$ cat src/rtl/lfsr9.sv
// lfsr9: Fibonacci LFSR with enable, seed load and lock-up flag; define LFSR9_LOCKUP_RECOVER_EN to auto-recover from the all-zero state
module lfsr9 #(
  parameter int WIDTH = 9,
  parameter int SEED  = 1
) (
  input  logic             clk,
  input  logic             reset,
  input  logic             en,
  input  logic             load,
  input  logic [WIDTH-1:0] seed_in,
  output logic [WIDTH-1:0] ps,
  output logic             lockup
);
  function automatic logic [15:0] tap_mask(input int w);
    case (w)
      3:       return 16'h0006;
      4:       return 16'h000C;
      5:       return 16'h0014;
      6:       return 16'h0030;
      7:       return 16'h0060;
      8:       return 16'h00B8;
      9:       return 16'h0110;
      10:      return 16'h0240;
      11:      return 16'h0500;
      12:      return 16'h0E08;
      13:      return 16'h1C80;
      14:      return 16'h3802;
      15:      return 16'h6000;
      16:      return 16'hD008;
      default: return 16'h0000;
    endcase
  endfunction

  localparam logic [15:0]      TAP_ALL = tap_mask(WIDTH);
  localparam logic [WIDTH-1:0] TAPS    = TAP_ALL[WIDTH-1:0];
  localparam logic [31:0]      SEED_32 = SEED;
  localparam logic [WIDTH-1:0] SEED_W  = SEED_32[WIDTH-1:0];

  if (WIDTH < 3 || WIDTH > 16) begin : g_bad_width
    $error("lfsr9: WIDTH must be in 3..16");
  end
  if (SEED_W == '0) begin : g_bad_seed
    $error("lfsr9: SEED must be non-zero in the low WIDTH bits");
  end

  logic [WIDTH-1:0] shifted;
  logic [WIDTH-1:0] nxt;

  assign shifted = {ps[WIDTH-2:0], ^(ps & TAPS)};
  assign lockup  = (ps == '0);

  // next-state selection: load beats enable, otherwise hold
  always_comb begin
`ifdef LFSR9_LOCKUP_RECOVER_EN
    nxt = load ? ((seed_in == '0) ? SEED_W : seed_in) : en ? ((ps == '0) ? SEED_W : shifted) : ps;
`else
    nxt = load ? seed_in : en ? shifted : ps;
`endif
  end

  // state register, asynchronously forced to SEED
  always_ff @(posedge clk or posedge reset) begin
    if (reset) ps <= SEED_W;
    else       ps <= nxt;
  end
endmodule

$ cat config.mk
export PLATFORM = ihp-sg13g2
export DESIGN_NAME = lfsr9
export DESIGN_NICKNAME = d
export VERILOG_FILES = /design/src/rtl/lfsr9.sv
export SDC_FILE = /design/constraint.sdc
export NUM_CORES = 1
export LEC_CHECK = 0
export ABC_AREA = 1
export BUFFER_PORTS_ARGS = -buffer_cell sg13g2_buf_2
export CAP_MARGIN = 5
export CORE_AREA = 18 18 81 84
export DETAILED_ROUTE_END_ITERATION = 8
export DIE_AREA = 0 0 99 102
export GPL_TIMING_DRIVEN = 0
export MAX_ROUTING_LAYER = Metal4
export SETUP_SLACK_MARGIN = 0.5
export SYNTH_ARGS = -nofsm -noshare
export SYNTH_HDL_FRONTEND = slang
export SYNTH_SLANG_ARGS = --single-unit
$ cat constraint.sdc
create_clock -name clk -period 0.8 [get_ports clk]
set_input_delay 0.08 -clock clk [delete_from_list [all_inputs] [get_ports clk]]
set_output_delay 0.08 -clock clk [all_outputs]
set_load 0.02 [all_outputs]
==> run_results.csv, run 1 <==
group,metric,value,unit
run_status,status,"completed",
yosys,syn_area,840.1,sq um
global_routing,antenna_found_initial,0,
finish,drive_above_1_share,63.92,%
critical_path,required,0.72,ns
finish,fin_nets,111,
global_routing,grt_pass1_vias,514,
die,rows,17,
die,taps,0,
timing,fin_crit_sh,99.13,%
clocking,cts.sinks,9,
yosys,synth_seq_cells,9,
timing,drv_fanout,0,
global_routing,grtUsageTotal,4.622,%
timing,finClkSkew,0.0007956,ns
critical_path,cp_slowest_cell,"dfrbpq_2",
critical_path,crit_path_max_fanout,2,
clocking,cts_root_buf,"buf_2",
yosys,ys_warn_count,1,
die,initial_core_util,20.95,%
routing,routed_via_density,5.021,
finish,area_growth,84.02,%
timing,grt_setup_unrepaired,"yes",
placed_design,port_buffers,22,
yosys,synth_nets,68,
finish,top_register,"ps",
routing,totalWireLength,2383,um
yosys,ys_seq_area_share,52.49,%
power,leakagePower,169.3,nW
power,swShare,21.69,%
die,coreArea,4010,sq um
critical_path,end_kind,"primary output",
timing,fmax,1261,MHz
timing,tightest_slew,0.1719,ns
clocking,clockBufferDepth,2,
power,pwr-share-comb,30.2,%
routing,first_iter_violations,51,
yosys,syn_area_per_cell,15.27,sq um
timing,post-route-min-period,0.7930,ns
min_path,hold_path_class,"primary input to asynchronous set/reset pin",
power,power_density,812.3,nW/um^2
yosys,ys_types,16,
power,internal_power,0.0009832,W
die,dieHeight,102,um
routing,vias,487,
routing,firstDrtPassIters,4,
critical_path,path_cells,"or3_1, nor3_2, buf_2",
critical_path,cp-start-kind,"flip-flop",
finish,diodes,0,
die,die_w,99,um
job,maxCapViolations,0,
timing,maxSlewViolCount,0,
timing,hold_viol_final,0,
timing,finalSetupViolCount,0,
finish,largest_reg_flops,9,
timing,tns,0,ns
yosys,synth_cells,55,
placed_design,dp_hpwl,1627,um
clocking,clock_latency,0.16,ns
global_routing,grt_pass1_wl,3470,um
global_routing,grt_max_degree,9,
global_routing,grt_overflow_total,0,
routing,drc,0,
clocking,cts_tree,"built",
clocking,clk_pin_slew,0.06,ns
routing,drtAntennaViolNets,0,
power,ir_worst_vdd,5.593,mV
critical_path,critPathArrivalTime,0.71,ns
power,seqPwrFrac,55.2,%
placed_design,place_area,1100,sq um
power,power.clock.fraction,14.6,%
die,die_area,10100,sq um
finish,top_regs,"ps (9)",
timing,slew_headroom,93.15,%
finish,final_cell_area,1546,sq um
critical_path,critical_path_class,"flip-flop to primary output",
critical_path,max_stage_delay,0.19,ns
clocking,cts_max_level,1,
clocking,cts_buffers,3,
placed_design,place_congestion,0.6044,
power,power_switching,0.0002723,W
routing,routedWlPerCell,24.57,um
die,io_pins,23,
power groups by stage:
stage	registers [W]	clock network, W	logic (W)
after floorplan	0.000724	0	0.0000734
after global placement	0.000706	0	0.000169
after detailed placement	0.000707	0	0.000174
after CTS	0.000691	0.000179	0.000320
after global routing	0.000697	0.000200	0.000404
final	0.000693	0.000183	0.000379
placed cells by master (no fill, tap or decap), types with 2 or more instances in the layout:
| cell | instances |
|---|---|
| buf_2 | 22 |
| nand2_1 | 17 |
| buf_8 | 12 |
| dfrbpq_2 | 9 |
| nand2_2 | 6 |
| nor2_2 | 4 |
| a22oi_1 | 4 |
| buf_1 | 4 |
| nand3_1 | 3 |
| buf_16 | 3 |
| a21oi_2 | 2 |
| inv_1 | 2 |
Yosys cell counts, drive strengths merged:
library cell	instances	area [sq um]
a21oi	3	32.66
a22oi	4	43.39
buf	1	23.59
dfrbpq	9	440.9
inv	3	16.33
nand2	23	170.6
nand3	3	27.22
nor2	4	36.29
nor2b	1	9.072
nor3	1	9.072
o21ai	1	9.072
or2	1	9.072
or3	1	12.70
cell type report:
class,instances,area (sq um)
Sequential cell,9,457.2
Buffer,1,23.59
Multi-Input combinational cell,42,397.4
Clock inverter,1,5.443
Timing Repair Buffer,38,611.5
Fill cell,257,2464
Clock buffer,3,27.22
Inverter,3,23.59
path summary, 6_finish.rpt:
| kind | from | end | slack (ns) | cells past startpoint |
|---|---|---|---|---|
| hold reg to reg | ps[7]$_DFFE_PP0P_ | ps[7]$_DFFE_PP0P_ | 0.33 | 2 |
| max in group asynchronous | reset | ps[7]$_DFFE_PP0P_ | 0.54 | 3 |
| setup reg to reg | ps[8]$_DFFE_PP0P_ | ps[0]$_DFFE_PP1P_ | 0.16 | 6 |
| hold / removal | reset | ps[3]$_DFFE_PP0P_ | 0.11 | 2 |
| min in group clk | seed_in[1] | ps[1]$_DFFE_PP0P_ | 0.11 | 3 |
| setup / recovery | ps[5]$_DFFE_PP0P_ | lockup | 0.007 | 3 |
per-stage QoR:
step | instances | util (%) | power, W | setup WS (ns) | hold WS, ns
final | 97 | 38.55 | 0.001256 | 0.006975 | 0.1080
after global placement | 77 | 26.88 | 0.0008755 | 0.1669 | 0.2811
after global routing | 97 | 38.55 | 0.001300 | -0.02914 | 0.1024
after CTS | 95 | 35.48 | 0.001190 | 0.02802 | 0.1121
after detailed placement | 80 | 27.42 | 0.0008815 | 0.02277 | 0.2783
after floorplan | 55 | - | 0.0007976 | 0.2053 | 0.2110
what timing repair did:
item                       in CTS  in global routing
pin swaps                       2                  3
setup buffers                  11                  2
setup endpoints to repair      27                 19
hold buffers                    0                  0
resized for setup              27                  9
critical path, delay by kind of cell (launching register included):
| family | cells | cell delay (ns) |
|---|---|---|
| buffers and inverters | 1 | 0.11 |
| and+or+nand+nor | 2 | 0.25 |
| DFF | 1 | 0.19 |
cells by family after synthesis:
logic type | after synthesis | share of synthesized area, %
simple gates | 34 | 32.62
buf+inv | 4 | 4.752
flops | 9 | 52.49
compound gates | 8 | 10.14
metal layers:
metal	GRT usage, %	up-vias	share of wire [%]	wire length (um)
Metal2	9.262	213	58	1392
Metal3	4.608	2	41	984
Metal4	0	0	0.25	6
Metal1	-	272	-	-
Metal5	-	-	0	0
Note: power is estimated with default switching activity, not from simulation.
==> run 2: changes to the inputs <==
- clock period: 0.8 -> 0.9 ns (I/O delays scaled with it)
==> run_results.csv, run 2 (synthesis results as in run 1) <==
group,metric,value,unit
die,rows,17,
clocking,clockBufferDepth,2,
global_routing,grt_max_degree,9,
power,leakagePower,171.6,nW
finish,fin_nets,110,
routing,drtAntennaViolNets,0,
critical_path,cp-start-kind,"flip-flop",
power,ir_worst_vdd,3.244,mV
critical_path,crit_path_max_fanout,2,
placed_design,port_buffers,22,
timing,tightest_slew,0.1726,ns
clocking,clock_latency,0.16,ns
timing,fmax,1219,MHz
die,taps,0,
routing,routedWlPerCell,25.20,um
finish,final_cell_mix,"22 x buf_2, 18 x nand2_1, 14 x buf_8",
finish,area_growth,73.22,%
clocking,cts_tree,"built",
clocking,cts_buffers,3,
placed_design,place_congestion,0.5897,
finish,final_common_cell,"buf_2",
power,seqPwrFrac,56.9,%
clocking,cts_root_buf,"buf_2",
routing,routed_via_density,5.135,
die,initial_core_util,20.95,%
timing,hold_viol_final,0,
die,die_area,10100,sq um
critical_path,r2r_start,"ps[8]$_DFFE_PP0P_",
timing,fin_crit_sh,91.16,%
timing,grt_setup_unrepaired,"yes",
finish,largest_reg_flops,9,
power,pwr-share-comb,28.3,%
routing,firstDrtPassIters,2,
global_routing,grt_pass1_wl,3636,um
die,coreArea,4010,sq um
power,power_density,741.4,nW/um^2
global_routing,grt_pass1_vias,517,
finish,diodes,0,
clocking,clk_pin_slew,0.06,ns
die,dieHeight,102,um
finish,top_register,"ps",
placed_design,dp_hpwl,1736,um
critical_path,crit_path_start,"ps[1]$_DFFE_PP0P_",
placed_design,pre_cts_slack,0.1075,ns
critical_path,reg2reg_depth,5,
timing,finClkSkew,0.004644,ns
finish,drive_above_1_share,62.50,%
timing,finalSetupViolCount,0,
timing,maxSlewViolCount,0,
power,power.clock.fraction,14.7,%
routing,vias,493,
critical_path,critPathArrivalTime,0.73,ns
min_path,hold_path_class,"primary input to flip-flop",
critical_path,required,0.81,ns
die,die_w,99,um
job,maxCapViolations,0,
routing,first_iter_violations,68,
critical_path,end_kind,"primary output",
global_routing,grt_overflow_total,0,
critical_path,critical_path_class,"flip-flop to primary output",
min_path,whs_path_depth,3,
clocking,cts.sinks,9,
clocking,cts_max_level,1,
timing,fin_ws,0.07952,ns
timing,tns,0,ns
finish,fillCellCount,267,
power,power_switching,0.0002353,W
timing,drv_fanout,0,
clocking,holdBufCountCts,0,
power,swShare,21.81,%
timing,post-route-min-period,0.8205,ns
global_routing,grtUsageTotal,4.852,%
power,internal_power,0.0008433,W
timing,slew_headroom,93.12,%
finish,top_regs,"ps (9)",
routing,totalWireLength,2419,um
die,io_pins,23,
global_routing,antenna_found_initial,0,
run_status,status,"completed",
routing,drc,0,
min_path,min_from,"seed_in[8]",
run 2: power by group through the flow:
stage / Combinational [W] / Sequential (W) / Clock [W]
2_1_floorplan: 0.0000657 / 0.000644 / 0
3_3_place_gp: 0.000152 / 0.000628 / 0
3_5_place_dp: 0.000158 / 0.000630 / 0
4_1_cts: 0.000256 / 0.000610 / 0.000167
5_1_grt: 0.000326 / 0.000616 / 0.000189
6_report: 0.000306 / 0.000614 / 0.000159
run 2: metal layers:
metal / up-vias / wire [um] / global-route usage (%)
Metal1: 269 / - / -
Metal2: 215 / 1333 / 9.074
Metal3: 9 / 1054 / 5.351
Metal4: 0 / 31 / 0
Metal5: - / 0 / -
run 2: repair_timing:
item / 4_1_cts / 5_1_grt
pin swaps: 3 / 2
setup buffers: 10 / 2
resized for setup: 18 / 11
endpoints found under the setup margin: 27 / 19
run 2: worst paths after layout:
check	to	slack, ns
max	lockup	0.08
min reg2reg	ps[7]$_DFFE_PP0P_	0.32
max in group asynchronous	ps[2]$_DFFE_PP0P_	0.55
max reg2reg	ps[0]$_DFFE_PP1P_	0.27
min in group asynchronous	ps[8]$_DFFE_PP0P_	0.14
min	ps[8]$_DFFE_PP0P_	0.13
run 2: worst max-delay path: stages, from the launching register on:
cell and delay (ns):
dfrbpq_2 0.20, nor2_1 0.09, nand2_2 0.07, nor3_2 0.10, buf_2 0.12
run 2: stage by stage:
| step | total power, W | util (%) | std cells | instance area (sq um) | hold slack, ns |
|---|---|---|---|---|---|
| after floorplan | 0.0007095 | - | 55 | 883.6 | 0.2210 |
| after global placement | 0.0007796 | 27.01 | 77 | 1083 | 0.2901 |
| after detailed placement | 0.0007884 | 27.56 | 80 | 1105 | 0.2981 |
| after CTS | 0.001033 | 33.39 | 94 | 1339 | 0.1247 |
| after global routing | 0.001131 | 36.29 | 96 | 1455 | 0.1120 |
| final | 0.001079 | 36.29 | 96 | 1455 | 0.1284 |
run 2: layout make-up:
cell class              instances  area (sq um)  share of cell area (%)
plain buffers                   1         23.59                   1.621
flip-flops and latches          9         457.2                   31.42
multi-input cells              42         390.1                   26.81
repair buffers                 37         522.5                   35.91
clock buffers                   3         27.22                   1.870
clock inverters                 1         5.443                  0.3741
inverters                       3         29.03                   1.995
